### src/rtl/calc_pkg.sv
// Shared encodings for the keyboard calculator core: FSM states, operator codes,
// PS/2 set-2 key bytes and small decode helpers.
package calc_pkg;

  typedef enum logic [2:0] {
    IDLE   = 3'd0,
    FIRST  = 3'd1,
    SECOND = 3'd2,
    EXEC   = 3'd3,
    CONV   = 3'd4,
    RESULT = 3'd5,
    ERROR  = 3'd6
  } state_t;

  typedef enum logic [1:0] {OP_ADD = 2'd0, OP_SUB = 2'd1, OP_MUL = 2'd2, OP_DIV = 2'd3} op_t;

  localparam logic [7:0] KEY_0     = 8'h70;
  localparam logic [7:0] KEY_1     = 8'h69;
  localparam logic [7:0] KEY_2     = 8'h72;
  localparam logic [7:0] KEY_3     = 8'h7A;
  localparam logic [7:0] KEY_4     = 8'h6B;
  localparam logic [7:0] KEY_5     = 8'h73;
  localparam logic [7:0] KEY_6     = 8'h74;
  localparam logic [7:0] KEY_7     = 8'h6C;
  localparam logic [7:0] KEY_8     = 8'h75;
  localparam logic [7:0] KEY_9     = 8'h7D;
  localparam logic [7:0] KEY_PLUS  = 8'h79;
  localparam logic [7:0] KEY_MINUS = 8'h7B;
  localparam logic [7:0] KEY_MUL   = 8'h7C;
  localparam logic [7:0] KEY_DIV   = 8'h4A;
  localparam logic [7:0] KEY_ENTER = 8'h5A;
  localparam logic [7:0] KEY_ESC   = 8'h76;
  localparam logic [7:0] KEY_DOT   = 8'h71;
  localparam logic [7:0] KEY_BREAK = 8'hF0;
  localparam logic [7:0] KEY_EXT   = 8'hE0;

  // {valid, digit}
  function automatic logic [4:0] key_digit(input logic [7:0] code);
    case (code)
      KEY_0:   return 5'h10;
      KEY_1:   return 5'h11;
      KEY_2:   return 5'h12;
      KEY_3:   return 5'h13;
      KEY_4:   return 5'h14;
      KEY_5:   return 5'h15;
      KEY_6:   return 5'h16;
      KEY_7:   return 5'h17;
      KEY_8:   return 5'h18;
      KEY_9:   return 5'h19;
      default: return 5'h00;
    endcase
  endfunction

  // {valid, op}
  function automatic logic [2:0] key_op(input logic [7:0] code);
    case (code)
      KEY_PLUS:  return {1'b1, OP_ADD};
      KEY_MINUS: return {1'b1, OP_SUB};
      KEY_MUL:   return {1'b1, OP_MUL};
      KEY_DIV:   return {1'b1, OP_DIV};
      default:   return 3'b000;
    endcase
  endfunction

  function automatic longint unsigned pow10(input int n);
    longint unsigned p = 1;
    for (int i = 0; i < n; i++) p = p * 10;
    return p;
  endfunction

endpackage

### src/rtl/bin2bcd_seq.sv
// Sequential double-dabble: one input bit per cycle, BIN_W cycles from start.
// done is high during the final iteration cycle; bcd holds the value afterwards.
module bin2bcd_seq #(
  parameter int BIN_W  = 20,
  parameter int DIGITS = 6
) (
  input  logic                  clk,
  input  logic                  rst,
  input  logic                  start,
  input  logic                  abort,
  input  logic [BIN_W-1:0]      bin,
  output logic                  done,
  output logic [4*DIGITS-1:0]   bcd
);
  localparam int CW = $clog2(BIN_W);

  logic [BIN_W-1:0]    sh;
  logic [CW-1:0]       cnt;
  logic                run;
  logic [4*DIGITS-1:0] adj;

  always_comb begin
    adj = bcd;
    for (int i = 0; i < DIGITS; i++)
      if (bcd[4*i+:4] >= 4'd5) adj[4*i+:4] = bcd[4*i+:4] + 4'd3;
  end

  assign done = run && (cnt == CW'(BIN_W-1));

  always_ff @(posedge clk or posedge rst) begin
    if (rst) begin
      sh  <= '0;
      cnt <= '0;
      run <= 1'b0;
      bcd <= '0;
    end else if (abort) begin
      run <= 1'b0;
      bcd <= '0;
    end else if (start) begin
      sh  <= bin;
      cnt <= '0;
      run <= 1'b1;
      bcd <= '0;
    end else if (run) begin
      // value stays below 10^DIGITS, so nothing is lost off the top nibble
      bcd <= {adj[4*DIGITS-2:0], sh[BIN_W-1]};
      sh  <= {sh[BIN_W-2:0], 1'b0};
      cnt <= cnt + 1'b1;
      if (done) run <= 1'b0;
    end
  end
endmodule

### src/rtl/calc_core_seq.sv
// Keyboard calculator core: PS/2 byte filter, operand entry, multi-cycle + - x /,
// and BCD conversion. Define CALC_CHAIN_EN to let an operator in RESULT chain the result.
module calc_core_seq
  import calc_pkg::*;
#(
  parameter int         DIGITS    = 6,
  parameter int         BIN_W     = 20,
  parameter logic [3:0] ERR_DIGIT = 4'hE
) (
  input  logic                 iCLK,
  input  logic                 iRST,
  input  logic                 iKEY_VALID,
  input  logic [7:0]           iKEY_CODE,
  output logic                 oBUSY,
  output logic [4*DIGITS-1:0]  oDISP_BCD,
  output logic                 oNEG,
  output logic                 oERR,
  output logic                 oREM_SEL,
  output logic [2:0]           oSTATE
);
  localparam int NW  = 4*DIGITS;
  localparam int CW  = $clog2(BIN_W);
  localparam int DCW = $clog2(DIGITS+1);
  localparam logic [BIN_W:0] LIMIT = (BIN_W+1)'(pow10(DIGITS));

  state_t state, state_n;
  op_t    op, op_n;
  logic   brk;
  logic [NW-1:0]    a_bcd, a_bcd_n, b_bcd, b_bcd_n, res_bcd, rem_bcd;
  logic [BIN_W-1:0] a_bin, a_bin_n, b_bin, b_bin_n, acc, acc_n, rem, rem_n;
  logic [DCW-1:0]   a_cnt, a_cnt_n, b_cnt, b_cnt_n;
  logic [CW-1:0]    cnt, cnt_n, bidx;
  logic             ovf, ovf_n, neg, neg_n, rem_sel, rem_sel_n;
  logic             conv_go, res_done, rem_done, new_a;
  logic [BIN_W:0]   sum, sh1, add1, rsh, rsub;

  logic       key_v, is_dig, is_op, is_ent, is_esc, is_dot;
  logic [4:0] dig;
  logic [2:0] opk;

  // break prefix swallows the following byte; extended prefix is transparent
  assign key_v  = iKEY_VALID && !brk && iKEY_CODE != KEY_BREAK && iKEY_CODE != KEY_EXT;
  assign dig    = key_digit(iKEY_CODE);
  assign opk    = key_op(iKEY_CODE);
  assign is_dig = key_v && dig[4];
  assign is_op  = key_v && opk[2];
  assign is_ent = key_v && iKEY_CODE == KEY_ENTER;
  assign is_esc = key_v && iKEY_CODE == KEY_ESC;
  assign is_dot = key_v && iKEY_CODE == KEY_DOT;
  assign bidx   = CW'(BIN_W-1) - cnt;

  always_ff @(posedge iCLK or posedge iRST) begin
    if (iRST) brk <= 1'b0;
    else if (iKEY_VALID && iKEY_CODE != KEY_EXT)
      brk <= brk ? 1'b0 : (iKEY_CODE == KEY_BREAK);
  end

  function automatic logic [BIN_W-1:0] mac10(input logic [BIN_W-1:0] v, input logic [3:0] d);
    return (v << 3) + (v << 1) + BIN_W'(d);
  endfunction

  always_comb begin
    state_n = state;   op_n = op;
    a_bcd_n = a_bcd;   a_bin_n = a_bin;   a_cnt_n = a_cnt;
    b_bcd_n = b_bcd;   b_bin_n = b_bin;   b_cnt_n = b_cnt;
    acc_n = acc;       rem_n = rem;       cnt_n = cnt;
    ovf_n = ovf;       neg_n = neg;       rem_sel_n = rem_sel;
    conv_go = 1'b0;    new_a = 1'b0;
    sum = '0; sh1 = '0; add1 = '0; rsh = '0; rsub = '0;
    case (state)
      IDLE: if (is_dig) new_a = 1'b1;
      FIRST: begin
        if (is_dig && a_cnt < DCW'(DIGITS)) begin
          a_bcd_n = {a_bcd[NW-5:0], dig[3:0]};
          a_bin_n = mac10(a_bin, dig[3:0]);
          a_cnt_n = a_cnt + 1'b1;
        end else if (is_op) begin
          op_n = op_t'(opk[1:0]);
          b_bcd_n = '0; b_bin_n = '0; b_cnt_n = '0;
          state_n = SECOND;
        end
      end
      SECOND: begin
        if (is_op && b_cnt == '0) op_n = op_t'(opk[1:0]);
        else if (is_dig && b_cnt < DCW'(DIGITS)) begin
          b_bcd_n = {b_bcd[NW-5:0], dig[3:0]};
          b_bin_n = mac10(b_bin, dig[3:0]);
          b_cnt_n = b_cnt + 1'b1;
        end else if (is_ent && b_cnt != '0) begin
          cnt_n = '0; ovf_n = 1'b0; neg_n = 1'b0; rem_n = '0;
          acc_n = (op == OP_DIV) ? a_bin : '0;
          state_n = EXEC;
        end
      end
      EXEC: begin
        case (op)
          OP_ADD: begin
            sum = {1'b0, a_bin} + {1'b0, b_bin};
            if (sum >= LIMIT) state_n = ERROR;
            else begin
              acc_n = sum[BIN_W-1:0]; conv_go = 1'b1; state_n = CONV;
            end
          end
          OP_SUB: begin
            if (a_bin < b_bin) begin
              acc_n = b_bin - a_bin; neg_n = 1'b1;
            end else acc_n = a_bin - b_bin;
            conv_go = 1'b1; state_n = CONV;
          end
          OP_MUL: begin
            // MSB-first shift-add; any bit pushed past BIN_W is sticky overflow
            sh1   = {acc, 1'b0};
            add1  = {1'b0, sh1[BIN_W-1:0]} + (b_bin[bidx] ? {1'b0, a_bin} : '0);
            acc_n = add1[BIN_W-1:0];
            ovf_n = ovf | sh1[BIN_W] | add1[BIN_W];
            cnt_n = cnt + 1'b1;
            if (cnt == CW'(BIN_W-1)) begin
              cnt_n = '0;
              if (ovf_n || {1'b0, acc_n} >= LIMIT) state_n = ERROR;
              else begin conv_go = 1'b1; state_n = CONV; end
            end
          end
          OP_DIV: begin
            if (cnt == '0 && b_bin == '0) state_n = ERROR;
            else begin
              rsh  = {rem, acc[BIN_W-1]};
              rsub = rsh - {1'b0, b_bin};
              if (rsh >= {1'b0, b_bin}) begin
                rem_n = rsub[BIN_W-1:0]; acc_n = {acc[BIN_W-2:0], 1'b1};
              end else begin
                rem_n = rsh[BIN_W-1:0];  acc_n = {acc[BIN_W-2:0], 1'b0};
              end
              cnt_n = cnt + 1'b1;
              if (cnt == CW'(BIN_W-1)) begin
                cnt_n = '0; conv_go = 1'b1; state_n = CONV;
              end
            end
          end
          default: state_n = ERROR;
        endcase
      end
      CONV: if (res_done && rem_done) state_n = RESULT;
      RESULT: begin
        if (is_dig) new_a = 1'b1;
        else if (is_dot && op == OP_DIV) rem_sel_n = ~rem_sel;
`ifdef CALC_CHAIN_EN
        else if (is_op && !neg) begin
          a_bcd_n = res_bcd; a_bin_n = acc; a_cnt_n = DCW'(DIGITS);
          b_bcd_n = '0; b_bin_n = '0; b_cnt_n = '0;
          op_n = op_t'(opk[1:0]); rem_sel_n = 1'b0;
          state_n = SECOND;
        end
`endif
      end
      ERROR: if (is_dig) new_a = 1'b1;
      default: state_n = IDLE;
    endcase

    if (new_a) begin
      a_bcd_n = NW'(dig[3:0]); a_bin_n = BIN_W'(dig[3:0]); a_cnt_n = DCW'(1);
      b_bcd_n = '0; b_bin_n = '0; b_cnt_n = '0;
      neg_n = 1'b0; rem_sel_n = 1'b0;
      state_n = FIRST;
    end
    if (is_esc) begin
      state_n = IDLE; op_n = OP_ADD;
      a_bcd_n = '0; a_bin_n = '0; a_cnt_n = '0;
      b_bcd_n = '0; b_bin_n = '0; b_cnt_n = '0;
      acc_n = '0; rem_n = '0; cnt_n = '0;
      ovf_n = 1'b0; neg_n = 1'b0; rem_sel_n = 1'b0;
    end
  end

  always_ff @(posedge iCLK or posedge iRST) begin
    if (iRST) begin
      state <= IDLE;  op <= OP_ADD;
      a_bcd <= '0; a_bin <= '0; a_cnt <= '0;
      b_bcd <= '0; b_bin <= '0; b_cnt <= '0;
      acc <= '0; rem <= '0; cnt <= '0;
      ovf <= 1'b0; neg <= 1'b0; rem_sel <= 1'b0;
    end else begin
      state <= state_n;  op <= op_n;
      a_bcd <= a_bcd_n; a_bin <= a_bin_n; a_cnt <= a_cnt_n;
      b_bcd <= b_bcd_n; b_bin <= b_bin_n; b_cnt <= b_cnt_n;
      acc <= acc_n; rem <= rem_n; cnt <= cnt_n;
      ovf <= ovf_n; neg <= neg_n; rem_sel <= rem_sel_n;
    end
  end

  bin2bcd_seq #(.BIN_W(BIN_W), .DIGITS(DIGITS)) u_res_bcd (
    .clk(iCLK), .rst(iRST), .start(conv_go), .abort(is_esc),
    .bin(acc_n), .done(res_done), .bcd(res_bcd)
  );

  bin2bcd_seq #(.BIN_W(BIN_W), .DIGITS(DIGITS)) u_rem_bcd (
    .clk(iCLK), .rst(iRST), .start(conv_go), .abort(is_esc),
    .bin(rem_n), .done(rem_done), .bcd(rem_bcd)
  );

  // EXEC/CONV keep showing B, the value on display when Enter was pressed
  always_comb begin
    oDISP_BCD = '0;
    case (state)
      FIRST:             oDISP_BCD = a_bcd;
      SECOND, EXEC, CONV: oDISP_BCD = b_bcd;
      RESULT:            oDISP_BCD = rem_sel ? rem_bcd : res_bcd;
      ERROR:             oDISP_BCD = {DIGITS{ERR_DIGIT}};
      default:           oDISP_BCD = '0;
    endcase
  end

  assign oBUSY    = (state == EXEC) || (state == CONV);
  assign oERR     = (state == ERROR);
  assign oNEG     = neg;
  assign oREM_SEL = rem_sel;
  assign oSTATE   = state;
endmodule

### config.mk
export PLATFORM = asap7
export DESIGN_NAME = calc_core_seq
export DESIGN_NICKNAME = d
export VERILOG_FILES = /design/src/rtl/calc_pkg.sv /design/src/rtl/bin2bcd_seq.sv /design/src/rtl/calc_core_seq.sv
export SDC_FILE = /design/constraint.sdc
export NUM_CORES = 1
export LEC_CHECK = 0
export BUFFER_PORTS_ARGS = -buffer_cell BUFx4_ASAP7_75t_R
export CORE_MARGIN = 1.5
export CORE_UTILIZATION = 25
export CORNER = WC
export DETAILED_ROUTE_END_ITERATION = 7
export PLACE_DENSITY_LB_ADDON = 0.25
export SETUP_SLACK_MARGIN = 5.0
export SLEW_MARGIN = 40
export SYNTH_ARGS = -nofsm -noshare
export SYNTH_HDL_FRONTEND = slang
export SYNTH_SLANG_ARGS = --single-unit
export TNS_END_PERCENT = 1
### constraint.sdc
# times in ps, capacitances in fF
create_clock -name iCLK -period 1231 [get_ports iCLK]
set_clock_uncertainty 10 [all_clocks]
set_input_delay 61.55 -clock iCLK [delete_from_list [all_inputs] [get_ports iCLK]]
set_output_delay 61.55 -clock iCLK [all_outputs]
set_load 2 [all_outputs]
# Word level (Yosys, flattened, before mapping)
# Index checks and enable logic that the tools add are counted.
# word_totals
reg_bits,248
in_bits,11
# op_classes
n_addsub,27
order_cmp,19
n_eq_ne,54
n_mux,147
bitwise,4
n_reduce_logical,51
# ops
operator,count
20-bit two-way mux,30
24-bit two-way mux,17
8-bit by 7-bit equality test with 1-bit output (second input constant),17
20-bit case mux with 2 select lines,3
24-bit case mux with 4 select lines,1
20-bit case mux with 4 select lines,1
3-bit two-way mux,23
20-bit subtractor,3
5-bit two-way mux,10
5-bit case mux with 10 select lines,1
4-bit by 3-bit greater-or-equal comparator with 1-bit output (second input constant),12
24-bit case mux with 2 select lines,1
20-bit by 20-bit adder with 21-bit output,2
20-bit adder,2
20-bit by 4-bit adder with 20-bit output,2
4-bit by 2-bit adder with 4-bit output (second input constant),10
4-bit two-way mux,10
4-bit inequality test (second input constant),9
1-bit two-way mux,33
3-bit nonzero test,9
3-bit case mux with 4 select lines,2
21-bit by 20-bit greater-or-equal comparator with 1-bit output,1
21-bit by 20-bit greater-or-equal comparator with 1-bit output (second input constant),1
20-bit greater-or-equal comparator (second input constant),1
other kinds (47),101

# Logic depth before layout (Yosys ltp)
# Gate-level depths: netlist of run 1.
# logic_depth
ltp_word,13
ltp_mapped,26

# Cells and area by module
# Synthesis of run 1 repeated with hierarchy kept, for this count alone.
# unflattened
hier_cells,2749
area_unflattened_um2,347.208
# modules_own_cells
module,instances,cells_each,area_each_um2,seq_area_each_um2
calc_core_seq,1,2183,266.377,55.346
bin2bcd_seq,2,283,40.416,18.954

# Worst setup path before layout of run 1
# OpenSTA, ideal clock, no wires.
# synth_path
kind,input to register
start,in iKEY_CODE[1]
end,reg a_bin[19]
setup_time_ps,41.0
arrival_time_ps,1239.0
t_required_ps,1180.0
setup_slack_ps,-59.0
path_stages,26
path_buffers,3
cell_sequence,BUFx2 > INVx1 > AND3x1 > OA211x2 > BUFx2 > XNOR2x2 > AND3x1 > BUFx2 > FAx1 > INVx1 > FAx1 > NOR2x1 > AO22x1 > AO22x1 > OA211x2 > OR5x1 > NAND3x1 > AO32x1 > AND4x1 > OR4x1 > AO32x1 > AND3x1 > OA21x2 > OA22x2 > XNOR2x2 > OAI22x1
# synth_via
elab_chain_cells,8
# synth_lines
element,line,source
start: declaration,calc_core_seq.sv:13,"input logic [7:0] iKEY_CODE,"
branches (longest 8 deep; another with 20-bit by 4-bit adder with 20-bit output),n/a,
end signal: assignment,calc_core_seq.sv:183,a_bcd <= a_bcd_n; a_bin <= a_bin_n; a_cnt <= a_cnt_n;
end: declaration,calc_core_seq.sv:30,"logic [BIN_W-1:0] a_bin, a_bin_n, b_bin, b_bin_n, acc, acc_n, rem, rem_n;"
# Parallel ways; which one is timed is not known. The select of a mux whose other input is x is not followed.
# A chain may end at the register's enable or synchronous reset.

# Worst setup path after layout of run 1
# layout_path
start,reg a_bin[1]
end,reg u_res_bcd.sh[15]
# layout_via
elab_chain_cells,10
# layout_lines
element,line,source
20-bit two-way mux,calc_core_seq.sv:113,"add1 = {1'b0, sh1[BIN_W-1:0]} + (b_bin[bidx] ? {1'b0, a_bin} : '0);"
20-bit by 20-bit adder with 21-bit output,calc_core_seq.sv:113,
20-bit greater-or-equal comparator / 1-bit OR (equally long branches),"calc_core_seq.sv:119, calc_core_seq.sv:115",
1-bit logical OR,calc_core_seq.sv:119,"if (ovf_n || {1'b0, acc_n} >= LIMIT) state_n = ERROR;"
1-bit two-way mux,calc_core_seq.sv:119,
1-bit two-way mux,calc_core_seq.sv:117,if (cnt == CW'(BIN_W-1)) begin
1-bit case mux with 4 select lines,calc_core_seq.sv:96,case (op)
1-bit two-way mux,calc_core_seq.sv:70,case (state)
2-bit nonzero test (no source line),n/a,
2-bit AND reduction (no source line),n/a,
end signal: assignment,bin2bcd_seq.sv:40,sh <= bin;
end signal: assignment,bin2bcd_seq.sv:47,"sh <= {sh[BIN_W-2:0], 1'b0};"
end: declaration,bin2bcd_seq.sv:17,logic [BIN_W-1:0] sh;
# Parallel ways exist; a longest one is shown, timed or not.

==> impl_metrics.csv, run 1 <==
group,metric,value,unit
timing,fmax,831,MHz
final_layout,syn_to_final_growth,8.30,%
placement,port_buffers,41,
job,max_cap_viol_count,0,
logic_synthesis,async_flop_share,100,%
timing,hold_viol_final,0,
pwr,p_leak,5090,nW
outcome,outcome,"finished, final reports clean",
drt,ant_nets,0,
final_layout,drive_gt1_share,36.8,%
drt,wl_per_cell,3.25,µm
min_path,min_path_type,"in -> reg",
logic_synthesis,synth.most_common_cell,"BUFx2",
clock_tree,numCtsBuffers,18,
logic_synthesis,yosys.area.top_type,"DFFASRHQNx1",
clock_tree,worstSkewPairLatency,134,ps
drt,wl_m2,4850,µm
logic_synthesis,synth_area_leaders,"DFFASRHQNx1 25%, XNOR2x2 8.4%, AO21x1 5.8%",
global_routing,grt_max_degree,74,
pwr,comb_power_share,60.3,%
final_layout,final_core_util,27.2,%
floorplan,start_util,25.1,%
setup_path,crit_path_end_kind,"register",
final_layout,nNetsFinal,3208,
drt,via_count,30300,
floorplan,io_pins,42,
timing,rsz0062_at_grt,"true",
timing,min_period_over_period,97.8,%
timing,relSlewSlack,40.0,%
clock_tree,h-tree-depth,1,
pwr,power.density,2490,mW/mm²
setup_path,path_cells,"INVx1, FAx1, FAx1, INVx1, MAJx2, MAJx2, OA21x2, OA211x2, OR5x1, NAND2x1, XNOR2x2, OR2x2, OAI21x1, BUFx2, NOR2x1, BUFx2, OA211x2, AO221x1, OR2x2, AO31x2",
setup_path,worstPathArrival,1319,ps
pwr,clkPwrFrac,16.3,%
drt,drt-initial-drc-count,799,
timing,setup_viol,0,
timing,report.final.slew_viol_count,0,
pwr,switchingPower,0.000429,W
logic_synthesis,syn-mean-instance-area,0.126,µm²
placement,place_congestion,0.611,
setup_path,cp.required,1346,ps
drt,dr_wl_m3,5590,µm
setup_path,path_class,"reg -> reg",
timing,tns,0,ps
drt,dr_wl_m4,929,µm
floorplan,core,0.00147,mm²
clock_tree,cts-root-buf,"BUFx8",
clock_tree,clk_pin_slew,23,ps
logic_synthesis,netlist_area,370,µm²
pwr,ir_worst_vdd,0.870,mV
clock_tree,clock-sinks,246,
drt,drtPass1Iterations,4,
clock_tree,clk_path_buf_depth,3,
drt,drc,0,
pwr,p_int,0.000566,W
final_layout,diodes,0,
pwr,pwr-share-seq,23.3,%
clock_tree,cts_tree,"built",
drt,via_per_inst,8.52,
setup_path,start_kind,"register",
logic_synthesis,yosys_warnings,1,
logic_synthesis,synth-seq-area-share,25.2,%
setup_path,path_max_fanout,20,
floorplan,die-area,0.00172,mm²
setup_path,slowest_stage,"DFFASRHQNx1",
timing,worst_slew_pin_slew,192,ps
logic_synthesis,yosys_register_bits,246,
logic_synthesis,synth.distinct_cells,50,
global_routing,grt_util_all_layers,7.68,%
logic_synthesis,synth_top_area_share,25.2,%
global_routing,overflow,0,
drt,wirelength,11500,µm
floorplan,row_count,142,
logic_synthesis,ys.flop_type,"DFFASRHQNx1",
logic_synthesis,syn_inst,2944,
setup_path,max_stage_delay,117,ps
floorplan,die_y,41.5,µm
timing,finalWorstPathRequiredPeriod,1204,ps
global_routing,grt_pass1_vias,25000,
floorplan,fp.dieW,41.5,µm
placement,dp_hpwl,8670,µm
logic_synthesis,synth_top_cells_by_count,"259 x BUFx2, 246 x AO21x1, 246 x DFFASRHQNx1",
pwr,netSwitchingFraction,42.9,%
global_routing,grt_pass1_wl,16300,µm
flip-flops by register name, indices dropped and copies added, names as in the netlist, 3 cells and up:
| signal | count |
|---|---|
| u_rem_bcd.sh | 20 |
| a_cnt | 3 |
| acc | 20 |
| oSTATE | 3 |
| cnt | 5 |
| rem | 20 |
| b_cnt | 3 |
| u_res_bcd.cnt | 5 |
| u_res_bcd.bcd | 24 |
| u_rem_bcd.bcd | 24 |
| b_bcd | 24 |
| u_res_bcd.sh | 20 |
| a_bin | 19 |
| b_bin | 19 |
| u_rem_bcd.cnt | 5 |
| a_bcd | 24 |
worst paths after layout:
check                      slack [ps]                       endpoint  cells after the start                  from
max                                27   u_res_bcd.sh[15]$_DFFE_PP0P_                     20  a_bin[1]$_DFFE_PP0P_
min                                17                brk$_DFFE_PP0P_                      3          iKEY_CODE[4]
max reg2reg                        27   u_res_bcd.sh[15]$_DFFE_PP0P_                     20  a_bin[1]$_DFFE_PP0P_
min reg2reg                        69          a_bcd[10]$_DFFE_PP0P_                      1  a_bcd[6]$_DFFE_PP0P_
max in group asynchronous         930          a_bin[16]$_DFFE_PP0P_                      8                  iRST
min in group asynchronous          29  u_res_bcd.bcd[17]$_DFFE_PP0P_                      5                  iRST
area by class of cell:
class	count	area [µm²]
clock inverter	5	1.24
inverter	224	10.0
multi-input combinational	2191	245
timing repair buffer	261	23.8
fill	6794	1070
tap	356	10.4
clock buffer	26	6.31
tie	246	10.8
sequential	246	93.3
layer usage:
layer  up-vias  share of wire (%)  track usage [%]
M7           -                  0                0
M6           0              0.035           0.0323
M5           2                1.5            0.813
M4          99                8.0             1.57
M3        1714                 48             15.5
M2       17800                 42             19.3
M1       10700                  -                -
worst max-delay path: cells and delay by family, from the launching register on:
| kind | cells | cell delay, ps |
|---|---|---|
| AOI/OAI and AO/OA | 6 | 273 |
| and+or+nand+nor | 5 | 251 |
| buffers and inverters | 4 | 238 |
| adders and majority gates | 4 | 221 |
| DFF | 1 | 117 |
| xor gates and xnor gates | 1 | 72 |
through the flow:
step / cells / total power, W / worst slack (ps) / instance area [µm²] / hold WS, ps
finish: 3555 / 0.00100 / 27.2 / 401 / 16.8
global route: 3555 / 0.00103 / 2.55 / 401 / 4.85
global placement: 3467 / 0.000824 / -33.9 / 386 / 71.3
floorplan: 3189 / 0.000728 / -30.4 / 381 / 67.6
detailed placement: 3501 / 0.000828 / -38.1 / 390 / 70.7
CTS: 3537 / 0.000993 / 34.8 / 398 / 3.47
cell usage in the layout (no fill, tap or decap), types with 45 or more instances in the layout:
cell type / synthesis / routed
AO32x1: 107 / 107
AOI21x1: 45 / 45
TIEHIx1: 1 / 246
BUFx3: 8 / 49
AND3x1: 116 / 115
OR3x1: 154 / 154
OA21x2: 75 / 75
OA211x2: 120 / 120
NOR2x1: 135 / 135
OAI22x1: 51 / 51
AND2x2: 157 / 157
BUFx2: 259 / 152
INVx1: 219 / 217
OAI21x1: 101 / 101
MAJx2: 81 / 81
DFFASRHQNx1: 246 / 246
XNOR2x2: 195 / 195
OR2x2: 107 / 107
AO21x1: 246 / 245
NAND2x1: 175 / 175
power groups by stage:
stage | registers, W | logic, W | clock network (W)
4_1_cts | 0.000235 | 0.000592 | 0.000166
2_1_floorplan | 0.000218 | 0.000511 | 0
6_report | 0.000233 | 0.000603 | 0.000163
3_5_place_dp | 0.000238 | 0.000590 | 0
5_1_grt | 0.000237 | 0.000624 | 0.000172
3_3_place_gp | 0.000242 | 0.000582 | 0
logic make-up (layout without fill, tap and decap cells):
| kind of cell | after synthesis | count (layout) | synth area share (%) |
|---|---|---|---|
| DFF | 246 | 246 | 25.2 |
| buffers and inverters | 506 | 516 | 8.58 |
| adders and majority gates | 90 | 90 | 3.37 |
| other | 1 | 246 | 0.0118 |
| xor gates and xnor gates | 241 | 241 | 10.4 |
| and+or+nand+nor | 950 | 950 | 23.2 |
| AOI/OAI and AO/OA | 910 | 910 | 29.2 |
repair_timing:
| action | in CTS | in global routing |
|---|---|---|
| endpoints found under the hold margin | 54 | 12 |
| resized for setup | 0 | 2 |
| setup buffers | 0 | 1 |
| hold buffers | 5 | 1 |
| setup endpoints to repair | 0 | 29 |
Note: power is estimated with default switching activity, not from simulation.
==> run 2, diff against run 1 <==
--- a/config.mk
+++ b/config.mk
@@ -9,10 +9,11 @@
 export CORE_MARGIN = 1.5
 export CORE_UTILIZATION = 25
 export CORNER = WC
+export CTS_BUF_LIST = BUFx8_ASAP7_75t_R
 export DETAILED_ROUTE_END_ITERATION = 7
 export PLACE_DENSITY_LB_ADDON = 0.25
 export SETUP_SLACK_MARGIN = 5.0
-export SLEW_MARGIN = 40
+export SLEW_MARGIN = 30
 export SYNTH_ARGS = -nofsm -noshare
 export SYNTH_HDL_FRONTEND = slang
 export SYNTH_SLANG_ARGS = --single-unit
==> constraint.sdc (replaced) <==
# times in ps, capacitances in fF
create_clock -name iCLK -period 1470 [get_ports iCLK]
set_clock_uncertainty 10 [all_clocks]
set_input_delay 73.5 -clock iCLK [delete_from_list [all_inputs] [get_ports iCLK]]
set_output_delay 73.5 -clock iCLK [all_outputs]
set_load 2 [all_outputs]
==> impl_metrics.csv, run 2 (same netlist as run 1, synthesis figures left out) <==
group,metric,value,unit
outcome,outcome,"finished, final reports clean",
final_layout,diodes,0,
floorplan,die-area,0.00172,mm²
timing,setup_viol,0,
global_routing,grt_util_all_layers,7.79,%
placement,port_buffers,41,
min_path,min_path_type,"in -> reg",
timing,tns,0,ps
clock_tree,postCtsSetupBuffers,0,
global_routing,grt_pass1_vias,24900,
timing,relSlewSlack,31.1,%
clock_tree,cts_tree,"built",
floorplan,die_y,41.5,µm
final_layout,regArea,93.3,µm²
clock_tree,clk_path_buf_depth,3,
setup_path,crit_path_end_kind,"register",
drt,ant_nets,0,
setup_path,path_max_fanout,37,
clock_tree,post_cts_resized,0,
timing,rsz0062_at_grt,"false",
drt,wl_per_cell,3.31,µm
floorplan,start_util,25.1,%
floorplan,core,0.00147,mm²
final_layout,syn_to_final_growth,6.59,%
drt,via_count,30000,
placement,dp_hpwl,8510,µm
clock_tree,clock-sinks,246,
pwr,ir_worst_vdd,0.673,mV
clock_tree,cts-root-buf,"BUFx8",
pwr,p_leak,4940,nW
floorplan,io_pins,42,
final_layout,final_cell_mix,"246 x AO21x1, 246 x DFFASRHQNx1, 246 x TIEHIx1, 232 x INVx1, 195 x XNOR2x2",
timing,min_period_over_period,92.0,%
timing,finalWorstPathRequiredPeriod,1352,ps
clock_tree,clk_pin_slew,24,ps
final_layout,finalInstanceArea,395,µm²
setup_path,path_class,"reg -> reg",
clock_tree,worstSkewPairLatency,127,ps
clock_tree,numCtsBuffers,36,
timing,worst_slew_pin_slew,220,ps
placement,place_congestion,0.607,
drt,drc,0,
setup_path,cp.required,1544,ps
pwr,power.density,2120,mW/mm²
timing,fmax,739,MHz
timing,hold_viol_final,0,
drt,drtPass1Iterations,4,
timing,report.final.slew_viol_count,0,
placement,dpl_cell_area,384,µm²
global_routing,grt_max_degree,71,
final_layout,nNetsFinal,3133,
global_routing,overflow,0,
setup_path,start_kind,"register",
drt,via_per_inst,8.57,
clock_tree,postCtsHoldBufs,5,
final_layout,nFillCells,6767,
final_layout,multiInputGateArea,245,µm²
floorplan,row_count,142,
global_routing,grt_pass1_wl,16500,µm
clock_tree,h-tree-depth,2,
job,max_cap_viol_count,0,
setup_path,worstPathArrival,1426,ps
drt,drt-initial-drc-count,815,
floorplan,fp.dieW,41.5,µm
final_layout,drive_gt1_share,35.0,%
drt,wirelength,11600,µm
==> run 2: cell count changes in the layout (fill, tap and decap cells not counted), moves of 2 or more <==
| cell | before | now |
|---|---|---|
| INVx4 | 3 | 6 |
| BUFx16f | 21 | 2 |
| BUFx3 | 49 | 16 |
| BUFx2 | 152 | 81 |
| BUFx5 | 4 | 6 |
| BUFx8 | 3 | 42 |
| BUFx4f | 2 | 6 |
| INVx2 | 2 | 4 |
| INVx3 | 2 | 4 |
| INVx1 | 217 | 232 |
==> run 2: critical path: stages (launching register included) <==
cell         delay, ps
DFFASRHQNx1        159
BUFx2               74
NAND2x1             17
OA211x2             54
OR3x1               45
AO21x1              79
AOI22x1             67
BUFx2              108
INVx4               48
AO32x1              72
OA211x2             65
OAI21x1             27
XNOR2x2             59
OR5x1               92
AOI211x1            52
NOR3x2              72
BUFx6f              63
AO32x1              70
OAI22x1             24
==> run 2: layer usage <==
metal | vias to the layer above | global-route usage, % | wire (µm)
M7 | - | 0 | 0
M5 | 2 | 1.24 | 240
M4 | 154 | 1.83 | 950
M1 | 10500 | - | -
M6 | 0 | 0 | 3
M3 | 1694 | 15.6 | 5590
M2 | 17600 | 19.1 | 4800
==> run 2: final cells by class <==
cell class | instances | share of cell area, %
Clock buffer | 42 | 1.86
Timing Repair Buffer | 168 | 4.16
Inverter | 224 | 2.53
Clock inverter | 23 | 0.332
Multi-Input combinational cell | 2191 | 62.1
Tie cell | 246 | 2.73
Tap cell | 356 | 2.63
Sequential cell | 246 | 23.6
==> run 2: path summary, 6_finish.rpt <==
path | startpoint | endpoint | slack (ps) | cells after the start
setup reg to reg | cnt[1]$_DFFE_PP0P_ | u_rem_bcd.sh[14]$_DFFE_PP0P_ | 118 | 18
min in group asynchronous | iRST | u_res_bcd.bcd[16]$_DFFE_PP0P_ | 32 | 4
hold reg to reg | u_rem_bcd.sh[12]$_DFFE_PP0P_ | u_rem_bcd.sh[12]$_DFFE_PP0P_ | 72 | 1
max in group asynchronous | iRST | b_bin[17]$_DFFE_PP0P_ | 1178 | 7
setup / recovery | cnt[1]$_DFFE_PP0P_ | u_rem_bcd.sh[14]$_DFFE_PP0P_ | 118 | 18
hold / removal | iKEY_CODE[4] | brk$_DFFE_PP0P_ | 27 | 3
==> run 2: metrics by stage <==
| step | hold WS, ps | total power [W] | instances | utilization [%] | setup WS, ps |
|---|---|---|---|---|---|
| global route | 19.0 | 0.000865 | 3496 | 26.8 | 86.6 |
| finish | 26.6 | 0.000836 | 3496 | 26.8 | 118 |
| detailed placement | 70.8 | 0.000684 | 3412 | 26.0 | 74.5 |
| global placement | 71.9 | 0.000683 | 3395 | 25.8 | 77.0 |
| CTS | 13.5 | 0.000831 | 3482 | 26.6 | 138 |
| floorplan | 67.6 | 0.000611 | 3189 | - | 168 |
==> run 2: report_power, final <==
group	switching (W)	internal, W
sequential	0.0000423	0.000154
clock	0.0000664	0.0000787
combinational	0.000250	0.000240
==> run 3, diff against run 2 <==
--- a/config.mk
+++ b/config.mk
@@ -12,9 +12,12 @@
 export CTS_BUF_LIST = BUFx8_ASAP7_75t_R
 export DETAILED_ROUTE_END_ITERATION = 7
 export PLACE_DENSITY_LB_ADDON = 0.25
+export RECOVER_POWER = 25
 export SETUP_SLACK_MARGIN = 5.0
 export SLEW_MARGIN = 30
 export SYNTH_ARGS = -nofsm -noshare
 export SYNTH_HDL_FRONTEND = slang
+export SYNTH_HIERARCHICAL = 1
+export SYNTH_MINIMUM_KEEP_SIZE = 0
 export SYNTH_SLANG_ARGS = --single-unit
 export TNS_END_PERCENT = 1
==> impl_metrics.csv, run 3 <==
group,metric,value,unit
outcome,outcome,"complete, but fails checks",
outcome,violations,"max-slew violations",
drt,drc,0,
pwr,power.density,2260,mW/mm²
clock_tree,numCtsBuffers,37,
pwr,p_leak,4280,nW
floorplan,die-area,0.00162,mm²
clock_tree,clock-sinks,246,
global_routing,grt_pass1_vias,23200,
floorplan,io_pins,42,
job,max_cap_viol_count,0,
final_layout,drive_gt1_share,34.3,%
drt,wirelength,10100,µm
final_layout,final_cell_mix,"246 x DFFASRHQNx1, 246 x TIEHIx1, 245 x INVx1, 239 x AO21x1, 202 x NAND2x1",
placement,dp_cells,3210,
setup_path,path_class,"reg -> reg",
min_path,whs_path_depth,3,
logic_synthesis,syn-mean-instance-area,0.126,µm²
logic_synthesis,synth-seq-area-share,26.9,%
global_routing,overflow,0,
logic_synthesis,synth_area_leaders,"DFFASRHQNx1 27%, XNOR2x2 8.5%, AO21x1 6.0%",
drt,drt-initial-drc-count,693,
setup_path,cp.required,1551,ps
clock_tree,clk_path_buf_depth,3,
floorplan,die_y,40.3,µm
timing,report.final.slew_viol_count,44,
clock_tree,clk_pin_slew,22,ps
final_layout,nFillCells,6404,
global_routing,grt_max_degree,57,
setup_path,worstPathArrival,1463,ps
logic_synthesis,synth.most_common_cell,"DFFASRHQNx1",
final_layout,final_cells,3290,
clock_tree,h-tree-depth,2,
pwr,ir_worst_vdd,0.738,mV
floorplan,row_count,137,
timing,tns,0,ps
logic_synthesis,netlist_area,347,µm²
drt,drtPass1Iterations,4,
timing,worst_slew_pin_slew,672,ps
global_routing,grt_util_all_layers,7.17,%
setup_path,r2r_start,"cnt[3]$_DFFE_PP0P_",
clock_tree,worstSkewPairLatency,127,ps
setup_path,reg2reg_setup_slack,88,ps
drt,via_per_inst,8.22,
final_layout,syn_to_final_growth,6.83,%
logic_synthesis,syn_inst,2749,
placement,place_congestion,0.590,
logic_synthesis,ys.flop_type,"DFFASRHQNx1",
setup_path,path_max_fanout,40,
logic_synthesis,async_flop_share,100,%
setup_path,reg2reg_depth,20,
clock_tree,cts-root-buf,"BUFx8",
timing,fmax,723,MHz
floorplan,fp.dieW,40.3,µm
placement,port_buffers,41,
min_path,min_path_type,"in -> reg",
global_routing,grt_pass1_wl,14600,µm
drt,ant_nets,0,
timing,hold_viol_final,0,
logic_synthesis,synth.distinct_cells,50,
setup_path,start_kind,"register",
logic_synthesis,yosys_register_bits,246,
drt,wl_per_cell,3.06,µm
setup_path,r2r-end,"u_res_bcd/sh[12]$_DFFE_PP0P_",
timing,setup_viol,0,
logic_synthesis,yosys.area.top_type,"DFFASRHQNx1",
timing,relSlewSlack,-110,%
timing,min_period_over_period,94.0,%
logic_synthesis,synth_top_cells_by_count,"246 x DFFASRHQNx1, 239 x AO21x1, 237 x INVx1",
logic_synthesis,yosys_warnings,34,
min_path,hp-start,"iKEY_CODE[4]",
timing,finalWorstPathRequiredPeriod,1382,ps
floorplan,core,0.00138,mm²
final_layout,nNetsFinal,2946,
setup_path,crit_path_end_kind,"register",
clock_tree,cts_tree,"built",
drt,via_count,27000,
logic_synthesis,synth_top_area_share,26.9,%
timing,rsz0062_at_grt,"false",
placement,dp_hpwl,7490,µm
min_path,min_to,"brk$_DFFE_PP0P_",
floorplan,start_util,25.2,%
final_layout,diodes,0,
-- run 3: layout make-up --
| cell class | instances | area, µm² | share of cell area (%) |
|---|---|---|---|
| clock buffers | 44 | 7.70 | 2.08 |
| clock inverters | 20 | 1.41 | 0.381 |
| inverters | 247 | 11.0 | 2.97 |
| multi-input cells | 2001 | 223 | 60.1 |
| flip-flops and latches | 246 | 93.3 | 25.1 |
| well taps | 343 | 10.0 | 2.70 |
| tie cells | 246 | 10.8 | 2.90 |
| repair buffers | 143 | 13.8 | 3.73 |
-- run 3: where the power goes --
| part | total [W] | switching, W | internal [W] |
|---|---|---|---|
| clock network | 0.000148 | 0.0000657 | 0.0000822 |
| registers | 0.000236 | 0.0000492 | 0.000187 |
| logic | 0.000455 | 0.000228 | 0.000223 |
| total | 0.000839 | 0.000342 | 0.000492 |
-- run 3: stage by stage --
step | hold slack [ps] | utilization (%) | power, W | instance area, µm² | setup WS (ps)
finish | 11.4 | 27.0 | 0.000839 | 371 | 87.7
global route | 1.32 | 27.0 | 0.000873 | 371 | 59.7
CTS | 1.37 | 26.8 | 0.000840 | 369 | 106
detailed placement | 72.5 | 26.1 | 0.000691 | 359 | 106
global placement | 72.8 | 26.0 | 0.000689 | 358 | 116
floorplan | 69.1 | - | 0.000643 | 358 | 238
-- run 3: how the worst max path moves through the flow --
stage / start / cells past startpoint / slack (ps) / end
after floorplan: iKEY_CODE[2] / 26 / 238 / a_bin[19]$_DFFE_PP0P_
after global placement: cnt[0]$_DFFE_PP0P_ / 21 / 116 / u_res_bcd/sh[15]$_DFFE_PP0P_
after global routing: cnt[3]$_DFFE_PP0P_ / 20 / 60 / u_res_bcd/sh[13]$_DFFE_PP0P_
after CTS: cnt[0]$_DFFE_PP0P_ / 21 / 106 / u_res_bcd/sh[17]$_DFFE_PP0P_
final: cnt[3]$_DFFE_PP0P_ / 20 / 88 / u_res_bcd/sh[12]$_DFFE_PP0P_
after detailed placement: cnt[0]$_DFFE_PP0P_ / 21 / 106 / u_res_bcd/sh[13]$_DFFE_PP0P_
-- run 3: timing repair --
item	4_1_cts	5_1_grt
endpoints found under the hold margin	61	0
gates resized for setup	0	0
hold buffers	2	0
setup buffers	0	0
-- run 3: metal layers --
metal / track usage [%] / wire [µm] / up-vias
M1: - / - / 9734
M6: 0 / 0 / 2
M5: 0.803 / 132 / 2
M3: 15.0 / 5060 / 1176
M2: 17.7 / 4260 / 16000
M7: 0 / 2 / -
M4: 1.20 / 625 / 93
-- run 3: critical path: stages, from the launching register on --
cell and delay (ps):
DFFASRHQNx1 134, INVx2 40, OA211x2 66, OR3x1 49
AOI21x1 18, OA33x2 105, BUFx3 107, AOI21x1 33
OA21x2 49, OR4x1 59, OA211x2 58, OAI22x1 35
XNOR2x2 66, OA211x2 54, AND4x1 40, OR4x1 63
AOI21x1 86, BUFx3 122, NAND2x1 27, OA211x2 62
AOI21x1 20
-- run 3: cell families after synthesis --
group / after synthesis / synth area share [%]
xor+xnor: 222 / 10.3
simple gates: 837 / 21.9
buf+inv: 499 / 8.89
compound gates: 855 / 28.4
other cells: 3 / 0.0378
flops: 246 / 26.9
fa+ha+maj: 87 / 3.56
